**src/rtl/reg_op_sequencer_if.sv**
```systemverilog
// Instruction handshake and register-bank bus of the op sequencer.
// master: instruction source and bank; slave: the sequencer.
interface reg_op_sequencer_if #(
    parameter int DATA_W = 8,
    parameter int NREGS  = 4
);
    logic                      instr_valid;
    logic [7:0]                instr;
    logic                      instr_ready;
    logic [NREGS*DATA_W-1:0]   reg_out_bus;
    logic [NREGS-1:0]          reg_rd_en;
    logic [NREGS-1:0]          reg_wr_en;
    logic [DATA_W-1:0]         reg_in;
    logic                      done;
    logic                      zero_flag;
    logic                      carry_flag;
    logic                      illegal;

    modport master (
        output instr_valid,
        output instr,
        output reg_out_bus,
        input  instr_ready,
        input  reg_rd_en,
        input  reg_wr_en,
        input  reg_in,
        input  done,
        input  zero_flag,
        input  carry_flag,
        input  illegal
    );

    modport slave (
        input  instr_valid,
        input  instr,
        input  reg_out_bus,
        output instr_ready,
        output reg_rd_en,
        output reg_wr_en,
        output reg_in,
        output done,
        output zero_flag,
        output carry_flag,
        output illegal
    );
endinterface

```
**src/rtl/reg_op_sequencer.sv**
```systemverilog
// Register-bank ALU sequencer: IDLE -> READ -> EXEC -> WRITE, or IDLE -> FIN.
// Every output is a flop loaded from the next-state logic.
module reg_op_sequencer #(
    parameter int DATA_W = 8,
    parameter int NREGS  = 4
) (
    input logic              reg_clk,
    input logic              reg_rst,
    reg_op_sequencer_if.slave bus
);

    typedef enum logic [2:0] {
        S_IDLE,
        S_READ,
        S_EXEC,
        S_WRITE,
        S_FIN
    } state_t;

    localparam logic [3:0] OP_ADD = 4'd1;
    localparam logic [3:0] OP_SUB = 4'd2;
    localparam logic [3:0] OP_AND = 4'd3;
    localparam logic [3:0] OP_NOT = 4'd4;
    localparam logic [3:0] OP_MOV = 4'd5;

    function automatic logic [NREGS-1:0] f_onehot(input logic [1:0] idx);
        logic [NREGS-1:0] v;
        v      = '0;
        v[idx] = 1'b1;
        return v;
    endfunction

    function automatic logic [DATA_W-1:0] f_slice(
        input logic [NREGS*DATA_W-1:0] v,
        input logic [1:0]              idx
    );
        return v[idx*DATA_W +: DATA_W];
    endfunction

    state_t             r_state;
    logic [7:0]         r_instr;
    logic [DATA_W-1:0]  r_a;
    logic [DATA_W-1:0]  r_b;
    logic [NREGS-1:0]   r_rd_en;
    logic [NREGS-1:0]   r_wr_en;
    logic [DATA_W-1:0]  r_reg_in;
    logic               r_done;
    logic               r_illegal;
    logic               r_zero;
    logic               r_carry;
    logic               r_ready;

    state_t             w_state_nxt;
    logic [7:0]         w_instr;
    logic [DATA_W-1:0]  w_a;
    logic [DATA_W-1:0]  w_b;
    logic [NREGS-1:0]   w_rd_en;
    logic [NREGS-1:0]   w_wr_en;
    logic [DATA_W-1:0]  w_reg_in;
    logic               w_done;
    logic               w_illegal;
    logic               w_zero;
    logic               w_carry;
    logic               w_ready;

    logic [3:0]         w_in_op;
    logic               w_in_alu;
    logic [DATA_W:0]    w_sum;
    logic [DATA_W:0]    w_diff;
    logic [DATA_W-1:0]  w_res;
    logic               w_cout;

    assign w_in_op  = bus.instr[7:4];
    assign w_in_alu = (w_in_op >= OP_ADD) && (w_in_op <= OP_MOV);
    assign w_sum    = {1'b0, r_a} + {1'b0, r_b};
    assign w_diff   = {1'b0, r_a} - {1'b0, r_b};

    // ALU on the captured operands; the borrow of A-B is A<B
    always_comb begin
        w_res  = r_b;
        w_cout = 1'b0;
        case (r_instr[7:4])
            OP_ADD: begin
                w_res  = w_sum[DATA_W-1:0];
                w_cout = w_sum[DATA_W];
            end
            OP_SUB: begin
                w_res  = w_diff[DATA_W-1:0];
                w_cout = w_diff[DATA_W];
            end
            OP_AND: w_res = r_a & r_b;
            OP_NOT: w_res = ~r_b;
            default: w_res = r_b;
        endcase
    end

    // Next state and next registered outputs
    always_comb begin
        w_state_nxt = r_state;
        w_instr     = r_instr;
        w_a         = r_a;
        w_b         = r_b;
        w_rd_en     = '0;
        w_wr_en     = '0;
        w_reg_in    = r_reg_in;
        w_done      = 1'b0;
        w_illegal   = 1'b0;
        w_zero      = r_zero;
        w_carry     = r_carry;
        w_ready     = 1'b0;
        case (r_state)
            S_IDLE: begin
                if (bus.instr_valid) begin
                    w_instr = bus.instr;
                    if (w_in_alu) begin
                        w_state_nxt = S_READ;
                        w_rd_en     = f_onehot(bus.instr[3:2])
                                    | f_onehot(bus.instr[1:0]);
                    end else begin
                        w_state_nxt = S_FIN;
                        w_done      = 1'b1;
                        w_illegal   = (w_in_op > OP_MOV);
                    end
                end else begin
                    w_ready = 1'b1;
                end
            end
            S_READ: begin
                w_a         = f_slice(bus.reg_out_bus, r_instr[1:0]);
                w_b         = f_slice(bus.reg_out_bus, r_instr[3:2]);
                w_state_nxt = S_EXEC;
            end
            S_EXEC: begin
                w_reg_in    = w_res;
                w_wr_en     = f_onehot(r_instr[1:0]);
                w_done      = 1'b1;
                w_zero      = (w_res == '0);
                w_carry     = w_cout;
                w_state_nxt = S_WRITE;
            end
            S_WRITE: begin
                w_ready     = 1'b1;
                w_state_nxt = S_IDLE;
            end
            S_FIN: begin
                w_ready     = 1'b1;
                w_state_nxt = S_IDLE;
            end
            default: begin
                w_ready     = 1'b1;
                w_state_nxt = S_IDLE;
            end
        endcase
    end

    // State and output registers; reset wins over any accept
    always_ff @(posedge reg_clk) begin
        if (reg_rst) begin
            r_state   <= S_IDLE;
            r_instr   <= '0;
            r_a       <= '0;
            r_b       <= '0;
            r_rd_en   <= '0;
            r_wr_en   <= '0;
            r_reg_in  <= '0;
            r_done    <= 1'b0;
            r_illegal <= 1'b0;
            r_zero    <= 1'b0;
            r_carry   <= 1'b0;
            r_ready   <= 1'b1;
        end else begin
            r_state   <= w_state_nxt;
            r_instr   <= w_instr;
            r_a       <= w_a;
            r_b       <= w_b;
            r_rd_en   <= w_rd_en;
            r_wr_en   <= w_wr_en;
            r_reg_in  <= w_reg_in;
            r_done    <= w_done;
            r_illegal <= w_illegal;
            r_zero    <= w_zero;
            r_carry   <= w_carry;
            r_ready   <= w_ready;
        end
    end

    assign bus.instr_ready = r_ready;
    assign bus.reg_rd_en   = r_rd_en;
    assign bus.reg_wr_en   = r_wr_en;
    assign bus.reg_in      = r_reg_in;
    assign bus.done        = r_done;
    assign bus.illegal     = r_illegal;
    assign bus.zero_flag   = r_zero;
    assign bus.carry_flag  = r_carry;

endmodule

```
**src/flat_wrapper.sv**
```systemverilog
// flat-port wrapper written by rule: the top's interface ports become plain ports
module reg_op_sequencer_flat 
#(
    parameter int DATA_W = 8,
    parameter int NREGS  = 4
)
  (reg_clk, reg_rst, bus_instr_valid, bus_instr, bus_reg_out_bus, bus_instr_ready, bus_reg_rd_en, bus_reg_wr_en, bus_reg_in, bus_done, bus_zero_flag, bus_carry_flag, bus_illegal);
  reg_op_sequencer_if #(.DATA_W(DATA_W), .NREGS(NREGS)) bus_i ();
  input logic reg_clk;
  input logic reg_rst;
  input wire logic [$bits(bus_i.instr_valid)-1:0] bus_instr_valid;
  input wire logic [$bits(bus_i.instr)-1:0] bus_instr;
  input wire logic [$bits(bus_i.reg_out_bus)-1:0] bus_reg_out_bus;
  output wire logic [$bits(bus_i.instr_ready)-1:0] bus_instr_ready;
  output wire logic [$bits(bus_i.reg_rd_en)-1:0] bus_reg_rd_en;
  output wire logic [$bits(bus_i.reg_wr_en)-1:0] bus_reg_wr_en;
  output wire logic [$bits(bus_i.reg_in)-1:0] bus_reg_in;
  output wire logic [$bits(bus_i.done)-1:0] bus_done;
  output wire logic [$bits(bus_i.zero_flag)-1:0] bus_zero_flag;
  output wire logic [$bits(bus_i.carry_flag)-1:0] bus_carry_flag;
  output wire logic [$bits(bus_i.illegal)-1:0] bus_illegal;
  assign bus_i.instr_valid = bus_instr_valid;
  assign bus_i.instr = bus_instr;
  assign bus_i.reg_out_bus = bus_reg_out_bus;
  assign bus_instr_ready = bus_i.instr_ready;
  assign bus_reg_rd_en = bus_i.reg_rd_en;
  assign bus_reg_wr_en = bus_i.reg_wr_en;
  assign bus_reg_in = bus_i.reg_in;
  assign bus_done = bus_i.done;
  assign bus_zero_flag = bus_i.zero_flag;
  assign bus_carry_flag = bus_i.carry_flag;
  assign bus_illegal = bus_i.illegal;
  reg_op_sequencer #(.DATA_W(DATA_W), .NREGS(NREGS)) u_core (.reg_clk(reg_clk), .reg_rst(reg_rst), .bus(bus_i));
endmodule
```
**config.mk**
```make
export PLATFORM = ihp-sg13g2
export DESIGN_NAME = reg_op_sequencer_flat
export DESIGN_NICKNAME = d
export VERILOG_FILES = /design/src/rtl/reg_op_sequencer_if.sv /design/src/rtl/reg_op_sequencer.sv /design/src/flat_wrapper.sv
export SDC_FILE = /design/constraint.sdc
export NUM_CORES = 1
export LEC_CHECK = 0
export ABC_AREA = 1
export BUFFER_PORTS_ARGS = -buffer_cell sg13g2_buf_2
export CAP_MARGIN = 25
export CORE_UTILIZATION = 25
export CTS_CLUSTER_SIZE = 6
export DETAILED_ROUTE_END_ITERATION = 10
export GPL_ROUTABILITY_DRIVEN = 0
export SLEW_MARGIN = 5
export SYNTH_ARGS = -nofsm -noshare
export SYNTH_HDL_FRONTEND = slang
export SYNTH_SLANG_ARGS = --single-unit
export TNS_END_PERCENT = 100
```
**constraint.sdc**
```tcl
create_clock -name reg_clk -period 1.6 [get_ports reg_clk]
set_clock_uncertainty 0.05 [all_clocks]
set_input_delay 0.32 -clock reg_clk [delete_from_list [all_inputs] [get_ports reg_clk]]
set_output_delay 0.32 -clock reg_clk [all_outputs]
set_load 0.005 [all_outputs]
```
Word-level counts from Yosys, hierarchy flattened --
Index checks and enable logic that the tools add are counted.
Storage, ports and cells: bits of input ports 43, register bits after elaboration 48, logic and storage cells 66, output and inout port bits 21
Operators by class: bitwise gates (word level) 7, $lt $le $gt $ge 9, $add $sub $neg 2, reduce and logical (&&, ||, !) cells 11, shift-type cells 2, mux-type cells 16, equal/unequal tests 7
Operators by type and width (number):
- $shiftx 32x6->8 | 2
- $pmux 8 s4 | 1
- $add 8x8->9 | 1
- $lt 2x3->1 const B | 3
- $pmux 3 s3 | 1
- $sub 8x8->9 | 1
- $and 8x8->8 | 1
- $eq 4x2->1 const B | 2
- $logic_not 8->1 | 1
- $not 8->8 | 1
- $reduce_or 4->1 | 2
- $demux 1 s2 | 3
- $ge 2x1->1 const B | 3
- $mux 1 | 6
- $mux 3 | 2
- $pmux 1 s2 | 3
- $eq 4x1->1 const B | 1
- $eq 4x3->1 const B | 1
- $ge 4x1->1 const B | 1
- $gt 4x3->1 const B | 1
- $le 4x3->1 const B | 1
- $logic_and 1x1->1 | 4
- $not 1->1 | 4
- $or 4x4->4 | 1
- 6 further kinds | 7

Longest topological paths before layout --
Gate-level depths: netlist of run 1.
word-level depth 5, gate-level depth with buffers 20, depth with buffers taken out 20

Least setup slack after synthesis of run 1 --
No wires, ideal clock.
path type reg2reg, start reg u_core.r_a[1], end reg u_core.r_zero, in the netlist u_core.bus.zero_flag, required time 1.426 ns, path slack 0.144 ns, cell stages (with the launch flop) 20, setup time 0.124 ns, path buffers 0, period minus slack after synthesis 1.456 ns, data arrival time 1.282 ns, path through dfrbpq_1 > xnor2_1 > nand2_1 > nand2_1 > nand2_2 > nand2_1 > nand2_2 > nand2_1 > nand2_1 > nand2_1 > nand2_2 > nand2_1 > nand2_2 > nand2_1 > nand2_1 > nand2_1 > nor2b_1 > nor2_2 > nand2_2 > a21oi_2
Between the ends: word-level cells in the longest chain between the ends 3, elaborated cells between the ends (all ways) 5, those cells by class 2 x add/sub; 1 x mux; 1 x bitwise; 1 x reduce/logical
Ends and longest elaborated chain:
- start, declared | RTL line reg_op_sequencer.sv:42 | logic [DATA_W-1:0] r_a;
- start signal, assigned | RTL line reg_op_sequencer.sv:174 | r_a <= w_a;
- $sub 8x8->9, or another cell as far along | RTL line reg_op_sequencer.sv:76 | assign w_diff = {1'b0, r_a} - {1'b0, r_b};
- $pmux 8 s4 * | RTL line reg_op_sequencer.sv:82 | case (r_instr[7:4])
- $logic_not 8->1 * | RTL line reg_op_sequencer.sv:137 | w_zero = (w_res == '0);
- end signal, assigned | RTL line reg_op_sequencer.sv:181 | r_zero <= w_zero;
- end, declared | RTL line reg_op_sequencer.sv:49 | logic r_zero;
Every way passes the cells marked *; elsewhere a longest branch is shown, timed or not. A chain may end at the register's enable or synchronous reset.

Worst setup path after layout of run 1 --
start reg u_core.r_instr[5], end reg u_core.r_zero, in the netlist u_core.bus.zero_flag
Between the ends: word-level cells in the longest chain between the ends 3, elaborated cells between the ends (all ways) 6, those cells by class 4 x eq/ne; 1 x mux; 1 x reduce/logical
Ends and longest elaborated chain:
- start, declared | RTL line reg_op_sequencer.sv:41 | logic [7:0] r_instr;
- start signal, assigned | RTL line reg_op_sequencer.sv:173 | r_instr <= w_instr;
- $eq 4x3->1, or another cell as far along | RTL line reg_op_sequencer.sv:82
- $pmux 8 s4 * | RTL line reg_op_sequencer.sv:82
- $logic_not 8->1 * | RTL line reg_op_sequencer.sv:137
Marks and branches as above.

==> results.toml, run 1 <==
[job]
cap_violations = 0

[global_route]
grt_pass1_vias = 3139
grt_pass1_wl_um = 19400
grt_use_total_pct = 5.07
antenna_found_initial = 0
grt-ovfl-total = 0
grt_max_degree = 9

[logic_synthesis]
yosysTopAreaCellShare_pct = 42.9
synthTopCellsByArea = "dfrbpq_1 43%, a21oi_1 8.1%, nand2_1 8.0%"
synth_comb_area_leader = "compound AO/OA/AOI/OAI gates"
muxShareOfSynthArea_pct = 0.663
ys_top_cells_by_count = "63 x inv_1, 60 x nand2_1, 49 x a21oi_1"
synth-compound-area-share_pct = 23.3
ys_seq_area_share_pct = 42.9
synth.most_common_cell = "inv_1"
yosys_most_used_dff = "dfrbpq_1"
synthCells = 413
synth-simple-area-share_pct = 22.1
synth_seq_cells = 48
syn-cell-area_um2 = 5480
synth_area_leader_cell = "dfrbpq_1"
postSynthAreaPerCell_um2 = 13.3
synth_warnings = 1
synth_xor_area_share_pct = 2.39
synth_cell_types = 27

[sta]
timing.final.crit_share_pct = 96.5
worst_pin_slew_ps = 399
finalCriticalPeriod_ps = 1540
hold_violations = 0
hold_ws_ps = 257
setup_viol = 0
slew_headroom_pct = 84.1
slew_violations = 0
tns_ps = 0
fmax_mhz = 648
drv_fanout = 0
rsz0062_at_grt = "yes"

[route]
wl_per_cell_um = 22.0
first_pass_iters = 4
num_vias = 3293
drt_wl_total_um = 12700
drtIter0Drc = 241
viasPerCell = 5.73
drc = 0
postRouteAntennaNets = 0

[power]
power.leakage_nw = 909
power.total_w = 0.00310
power_density_nw_per_um2 = 443
vdd_ir_drop_max_mv = 7.59

[cts]
root_buffer = "buf_8"
cts.sinks = 48
clk_latency_ps = 180
clockBufferDepth = 2
h-tree-depth = 3
cts_tree = "built"
cts_made_buffers = 9
path_clk_slew_ps = 30

[critical_path]
worst_path_dominant_cell_family = "simple AND/OR/NAND/NOR gates"
critical_path_arrival_ps = 1550
cp_num_buf_inv = 3
worst-setup-path-type = "reg -> reg"
startpoint_type = "register"
cp_cell_sequence = "nor2_2 > inv_2 > nor3_2 > a21oi_2 > buf_1 > buf_1 > nand2_1 > nand4_1 > nor2_1 > nand3_1 > nor2_1 > nand2_1 > nor2_2 > nand2_2 > a21oi_2"
worstPathRequired_ps = 1610
slowest_delay_ps = 200
cp-end-kind = "register"
critPathMaxFanout = 4
crit_path_top_delay_cell = "dfrbpq_2"

[floorplan]
initial_core_util_pct = 25.9
io_pins = 64
core_um2 = 21200
row_count = 38
die_w_um = 183
n_tap_cell = 0
dieArea_um2 = 33500
dieHeight_um = 183

[layout]
fin_nets = 620
finalNonFillerCells = 575
fill_cells = 1430
diodes = 0
syn2layout_area_growth_pct = 27.6
drive_gt1_share_pct = 20.0
final_core_util_pct = 33.0

[hold_path]
hp-class = "reg -> reg"

[place]
dp_cells = 541
io_buffers = 63
place_hpwl_um = 10300

[outcome]
status = "finished, final reports clean"
## cells by family after synthesis
kind of cell / after synthesis
xor+xnor: 9
simple gates: 147
compound gates: 127
buf+inv: 79
mux: 2
other cells: 1
flops: 48
## registers in the layout, summed over array words and instances, names as in the netlist
register	cells
u_core.r_state	3
u_core.r_a	8
u_core.bus.zero_flag	1
u_core.bus.done	1
u_core.bus.reg_in	8
u_core.bus.instr_ready	1
u_core.bus.illegal	1
u_core.bus.reg_rd_en	4
u_core.r_instr	8
u_core.r_b	8
u_core.bus.carry_flag	1
u_core.bus.reg_wr_en	4
## through the flow
step | worst slack, ps | area [um^2]
finish | 56.8 | 6990
global route | -57.2 | 6990
CTS | 3.30 | 6750
detailed placement | -35.3 | 6520
global placement | 84.4 | 6520
floorplan | 144 | 5820
## per-layer routing
metal | wire, um | share of wire (%) | track usage (%)
Metal5 | 2 | 0.016 | 0
Metal4 | 484 | 3.8 | 0
Metal3 | 5650 | 45 | 8.33
Metal2 | 6530 | 52 | 12.4
## cell type report
cell class                      instances  area [um^2]  area share (%)
Multi-Input combinational cell        285         2710            38.8
Tie cell                               48          348            4.99
Clock buffer                            9          212            3.04
Timing Repair Buffer                  120          991            14.2
Sequential cell                        48         2360            33.8
Inverter                               65          365            5.22
## worst paths after layout
kind,from,end,slack (ps),cells past startpoint
max,u_core.r_instr[5]$_SDFFE_PP0P_,u_core.bus.zero_flag$_SDFFE_PP0P_,60,15
min reg2reg,u_core.bus.reg_in[5]$_SDFFE_PP0P_,u_core.bus.reg_in[5]$_SDFFE_PP0P_,260,2
min,u_core.bus.reg_in[5]$_SDFFE_PP0P_,u_core.bus.reg_in[5]$_SDFFE_PP0P_,260,2
max reg2reg,u_core.r_instr[5]$_SDFFE_PP0P_,u_core.bus.zero_flag$_SDFFE_PP0P_,60,15
## tightest hold or removal path, stage by stage, from the launching register on
cell	delay [ps]
dfrbpq_1	170
nand2_1	40
a22oi_1	60
## where the power goes
group          switching (W)  internal [W]
Clock               0.000297      0.000413
Combinational       0.000368      0.000239
Sequential         0.0000450       0.00174
## placed cells by master, fill, tap and decap left out, types with 14 or more instances in the layout
cell type  instances
o21ai_1           45
a21oi_1           49
nor2_1            27
tiehi             48
buf_1             54
buf_2             66
inv_1             61
a22oi_1           14
nand2_2           23
nand3_1           29
a221oi_1          14
nand2_1           46
dfrbpq_1          42
## repair_timing
| action | in CTS | in global routing |
|---|---|---|
| pin swaps | 0 | 18 |
| setup buffers | 1 | 24 |
| resized for setup | 3 | 21 |
| hold endpoints to repair | 0 | 0 |
| hold buffers | 0 | 0 |
| endpoints found under the setup margin | 3 | 4 |
Note: power is estimated with default switching activity, not from simulation.
==> inputs of run 2 (changes only) <==
BUFFER_PORTS_ARGS = -buffer_cell sg13g2_buf_4   (was -buffer_cell sg13g2_buf_2)
==> run 2 against run 1 <==
Against the previous run: power up 1.0%; worst setup slack better by 35 ps; combinational power up 4.8%; clock-buffer cell count unchanged; fmax up 2.3%; via count down 4.1%; die area unchanged; worst hold slack worse by 7.2 ps; sequential share of layout area down 1.6 points; critical path type unchanged; largest cell class unchanged.
==> results.toml, run 2 (synthesized netlist as in run 1, its figures left out) <==
[outcome]
status = "finished, final reports clean"

[critical_path]
slowest_delay_ps = 210
cp-end-kind = "register"
worstPathRequired_ps = 1610
startpoint_type = "register"
setup.reg_to_reg.worst_slack_ps = 90
cp_cell_sequence = "xnor2_1 > nand2_2 > nand2_2 > nand2_2 > nand2_2 > nand2_2 > nand2_2 > nand2_2 > nand2_2 > nand2_2 > nand2_2 > nand2_2 > nand3_1 > nand3_1 > nor2_2 > nand2_2 > a21oi_2"
critical_path_arrival_ps = 1510
crit_start = "u_core.r_a[1]$_SDFFE_PP0P_"
worst_path_dominant_cell_family = "simple AND/OR/NAND/NOR gates"
cp_num_buf_inv = 0
worst-setup-path-type = "reg -> reg"
cp.depth = 17
timing.critical_path.to = "u_core.bus.zero_flag$_SDFFE_PP0P_"
critical_path.most_common_cell = "nand2_2"
r2r_cells = 17
rr_endpoint = "u_core.bus.zero_flag$_SDFFE_PP0P_"
critPathMaxFanout = 6
r2r-start = "u_core.r_a[1]$_SDFFE_PP0P_"
crit_path_top_delay_cell = "dfrbpq_2"

[global_route]
antenna_found_initial = 0
grt_pass1_vias = 3175
grt_max_degree = 9
metal2_usage_pct = 12.2
grt_use_total_pct = 5.05
grt_pass1_wl_um = 19500
grt.busiest_layer = "Metal2"
grt-ovfl-total = 0
grtUsagemetal3_pct = 8.35
use_metal4_pct = 0

[floorplan]
io_pins = 64
dieArea_um2 = 33500
initial_core_util_pct = 25.9
row_count = 38
core_um2 = 21200
n_tap_cell = 0
dieHeight_um = 183
die_w_um = 183

[cts]
cts.sinks = 48
cts_tree = "built"
ctsHoldBuffers = 0
h-tree-depth = 3
path_clk_slew_ps = 30
clk_latency_ps = 170
cts_made_buffers = 9
root_buffer = "buf_8"
clockBufferDepth = 2

[route]
viasPerCell = 5.56
drtIter0Drc = 134
postRouteAntennaNets = 0
drt_wl_total_um = 12300
first_pass_iters = 4
wl_per_cell_um = 21.6
drc = 0
num_vias = 3157

[layout]
final_core_util_pct = 34.6
final_common_cell = "buf_4"
diodes = 0
syn2layout_area_growth_pct = 33.8
finalNonFillerCells = 568
final_cell_mix = "63 x buf_4, 62 x inv_1, 48 x a21oi_1, 48 x tiehi, 46 x buf_1"
fin_nets = 613
drive_gt1_share_pct = 20.8

[job]
cap_violations = 0

[power]
net-switching-power_w = 0.000707
swShare_pct = 22.6
power.leakage_nw = 894
p_seq_share_pct = 56.8
intPower_w = 0.00242
vdd_ir_drop_max_mv = 4.36
pwr-share-clk_pct = 22.8
power_density_nw_per_um2 = 427
pwr-share-comb_pct = 20.3

[sta]
timing.final.crit_share_pct = 94.3
rsz0062_at_grt = "yes"
finalCriticalPeriod_ps = 1510
hold_ws_ps = 250
setup_viol = 0
slew_headroom_pct = 84.3
fmax_mhz = 663
hold_violations = 0
layout_setup_ws_ps = 91.6
slew_violations = 0
tns_ps = 0
worst_pin_slew_ps = 393
drv_fanout = 0

[place]
io_buffers = 63
place_hpwl_um = 10000
place_ws_ps = -16.8
dp_cells = 537

[hold_path]
hp-class = "in -> reg"
run 2: cell types whose count changed in the layout (fill, tap and decap cells not counted), sizes merged:
cell,previous run,this run
buf,129,122
run 2: cell type report:
cell class	instances	area [um^2]
multi-input combinational	285	2730
tie	48	348
fill	1424	13800
sequential	48	2360
inverter	65	363
timing repair buffer	113	1310
clock buffer	9	212
run 2: per-stage QoR:
step | instance area (um^2) | power [W]
2_1_floorplan | 5820 | 0.00214
3_3_place_gp | 6850 | 0.00234
3_5_place_dp | 6850 | 0.00236
4_1_cts | 7080 | 0.00309
5_1_grt | 7330 | 0.00328
6_report | 7330 | 0.00313
run 2: per-layer routing:
layer	part of all wire, %	vias to the layer above	wire (um)
Metal1	-	1696	-
Metal2	52	1401	6390
Metal3	46	60	5660
Metal4	1.8	0	222
Metal5	0	-	0
run 2: worst min-delay path by stage:
stage | to | startpoint | slack, ps | cells after the start
3_3_place_gp | u_core.bus.reg_in[5]$_SDFFE_PP0P_ | u_core.bus.reg_in[5]$_SDFFE_PP0P_ | 250 | 2
5_1_grt | u_core.bus.zero_flag$_SDFFE_PP0P_ | reg_rst | 240 | 2
4_1_cts | u_core.bus.zero_flag$_SDFFE_PP0P_ | reg_rst | 240 | 2
6_report | u_core.bus.zero_flag$_SDFFE_PP0P_ | reg_rst | 250 | 2
3_5_place_dp | u_core.bus.reg_in[5]$_SDFFE_PP0P_ | u_core.bus.reg_in[5]$_SDFFE_PP0P_ | 260 | 2
2_1_floorplan | u_core.bus.reg_wr_en[3]$_SDFF_PP0_ | u_core.r_instr[0]$_SDFFE_PP0P_ | 240 | 2
run 2: what timing repair did:
action | in CTS | in global routing
setup buffers | 1 | 21
hold endpoints to repair | 0 | 0
pin swaps | 0 | 11
setup endpoints to repair | 1 | 4
gates resized for setup | 4 | 23
run 2: power groups by stage:
stage,combinational [W],sequential (W),clock (W)
floorplan,0.000359,0.00178,0
global placement,0.000554,0.00179,0
detailed placement,0.000569,0.00179,0
CTS,0.000574,0.00178,0.000741
global route,0.000713,0.00179,0.000783
finish,0.000636,0.00178,0.000714
run 2: worst register-to-register path: cells and delay by family (launching register included):
family,cells,stage delay [ps]
simple gates,15,970
flops,1,210
xor+xnor,1,120
compound gates,1,60
==> inputs of run 3 (changes only) <==
CORE_ASPECT_RATIO = 1.25   (was unset)
==> run 3 against run 2 <==
Against the previous run: clock power about the same; first-iteration DRC count is 99% higher; critical path type unchanged; sequential power barely moved; die area is 0.19% higher; non-clock buffer count down 8; critical path depth rose by 2; combinational power is 3.3% lower; wire length increased by 3.0%; largest cell class unchanged.
==> results.toml, run 3 (synthesized netlist as in run 1, its figures left out) <==
[route]
drt_wl_total_um = 12700
wl_per_cell_um = 22.6
viasPerCell = 5.69
drc = 0
postRouteAntennaNets = 0
drtIter0Drc = 267
first_pass_iters = 4
num_vias = 3185

[critical_path]
startpoint_type = "register"
worstPathRequired_ps = 1610
setup.reg_to_reg.worst_slack_ps = 60
critical_path.most_common_cell = "nand2_2"
cp-end-kind = "register"
crit_path_top_delay_cell = "dfrbpq_2"
r2r-start = "u_core.r_a[1]$_SDFFE_PP0P_"
critical_path_arrival_ps = 1550
worst-setup-path-type = "reg -> reg"
rr_endpoint = "u_core.bus.reg_in[7]$_SDFFE_PP0P_"
slowest_delay_ps = 220
r2r_cells = 19
critPathMaxFanout = 6
cp_cell_sequence = "xnor2_1 > nand2_1 > nand2_2 > nand2_2 > nand2_2 > nand2_2 > nand2_2 > nand2_2 > nand2_2 > nand2_2 > nand2_2 > nand2_2 > nand2_1 > nand2_1 > nand2_2 > nor2b_2 > nor2_2 > buf_1 > a21oi_1"

[floorplan]
dieHeight_um = 200
n_tap_cell = 0
row_count = 43
initial_core_util_pct = 25.5
die_w_um = 167
dieArea_um2 = 33600
core_um2 = 21500
io_pins = 64

[power]
pwr-share-comb_pct = 19.8
net-switching-power_w = 0.000703
intPower_w = 0.00241
p_seq_share_pct = 57.3
power.leakage_nw = 917
vdd_ir_drop_max_mv = 8.15
power_density_nw_per_um2 = 430
swShare_pct = 22.6
pwr-share-clk_pct = 22.9

[sta]
drv_fanout = 0
finalCriticalPeriod_ps = 1540
hold_violations = 0
timing.final.crit_share_pct = 96.0
rsz0062_at_grt = "yes"
fmax_mhz = 651
tns_ps = 0
setup_viol = 0
worst_pin_slew_ps = 437
slew_violations = 0
slew_headroom_pct = 82.6

[global_route]
grt_pass1_vias = 3101
grt_pass1_wl_um = 19600
grt_max_degree = 9
grt-ovfl-total = 0
antenna_found_initial = 0
grt_use_total_pct = 5.21

[layout]
finalNonFillerCells = 560
diodes = 0
ff_latch_area_um2 = 2360
fill_cells = 1469
multi_input_area_um2 = 2730
syn2layout_area_growth_pct = 32.1
final_core_util_pct = 33.7
drive_gt1_share_pct = 20.5
final_cell_mix = "63 x inv_1, 63 x buf_4, 49 x a21oi_1"
fin_nets = 605

[cts]
clockBufferDepth = 2
root_buffer = "buf_8"
ctsHoldBuffers = 0
cts_tree = "built"
h-tree-depth = 3
clk_latency_ps = 180
path_clk_slew_ps = 30
cts_made_buffers = 9
cts.sinks = 48

[outcome]
status = "finished, final reports clean"

[hold_path]
holdPathEnd = "u_core.bus.zero_flag$_SDFFE_PP0P_"
min_from = "reg_rst"
holdPathStages = 2
hp-class = "in -> reg"

[place]
place_hpwl_um = 10300
dp_cells = 539
io_buffers = 63

[job]
cap_violations = 0
==> run 3: worst max-delay path: cells and delay by family, from the launching register on <==
kind	cells	cell delay, ps
simple gates	16	900
xor+xnor	1	110
compound gates	1	50
buf+inv	1	80
flops	1	220
==> run 3: how the worst max path moves through the flow <==
stage,startpoint,to,slack [ps],cells after the start
floorplan,u_core.r_a[1]$_SDFFE_PP0P_,u_core.bus.zero_flag$_SDFFE_PP0P_,140,19
global placement,u_core.r_a[1]$_SDFFE_PP0P_,u_core.bus.zero_flag$_SDFFE_PP0P_,40,17
detailed placement,u_core.r_a[1]$_SDFFE_PP0P_,u_core.bus.zero_flag$_SDFFE_PP0P_,0.3,19
CTS,u_core.r_b[1]$_SDFFE_PP0P_,u_core.bus.zero_flag$_SDFFE_PP0P_,10,19
global route,u_core.r_a[1]$_SDFFE_PP0P_,u_core.bus.zero_flag$_SDFFE_PP0P_,-50,19
finish,u_core.r_a[1]$_SDFFE_PP0P_,u_core.bus.reg_in[7]$_SDFFE_PP0P_,60,19
==> run 3: cell type report <==
class / count / share of cell area [%]
flip-flops and latches: 48 / 32.6
clock buffers: 9 / 2.94
multi-input cells: 285 / 37.7
inverters: 65 / 4.99
tie cells: 48 / 4.82
repair buffers: 105 / 16.9
==> run 3: metal layers <==
metal,track usage (%),vias up,wire (um)
Metal5,0,-,5
Metal4,0,2,684
Metal3,7.41,113,5150
Metal2,14.3,1385,6810
Metal1,-,1685,-
==> run 3: what timing repair did <==
action | CTS | global route
gates resized for setup | 1 | 22
pin swaps | 0 | 7
endpoints found under the setup margin | 1 | 4
endpoints found under the hold margin | 0 | 0
setup buffers | 0 | 12
==> run 3: power by group through the flow <==
stage,Combinational [W],Clock (W),Sequential (W)
after detailed placement,0.000569,0,0.00180
after global placement,0.000558,0,0.00179
after CTS,0.000570,0.000738,0.00178
after floorplan,0.000359,0,0.00178
after global routing,0.000688,0.000783,0.00179
final,0.000615,0.000712,0.00178
==> run 3: per-stage QoR <==
stage / hold WS, ps / setup WS (ps) / power, W / cell area (um^2)
2_1_floorplan: 239 / 144 / 0.00214 / 5820
3_3_place_gp: 255 / 35.3 / 0.00235 / 6850
3_5_place_dp: 253 / 0.350 / 0.00236 / 6850
4_1_cts: 240 / 10.1 / 0.00309 / 7070
5_1_grt: 241 / -49.4 / 0.00326 / 7230
6_report: 251 / 63.9 / 0.00311 / 7230
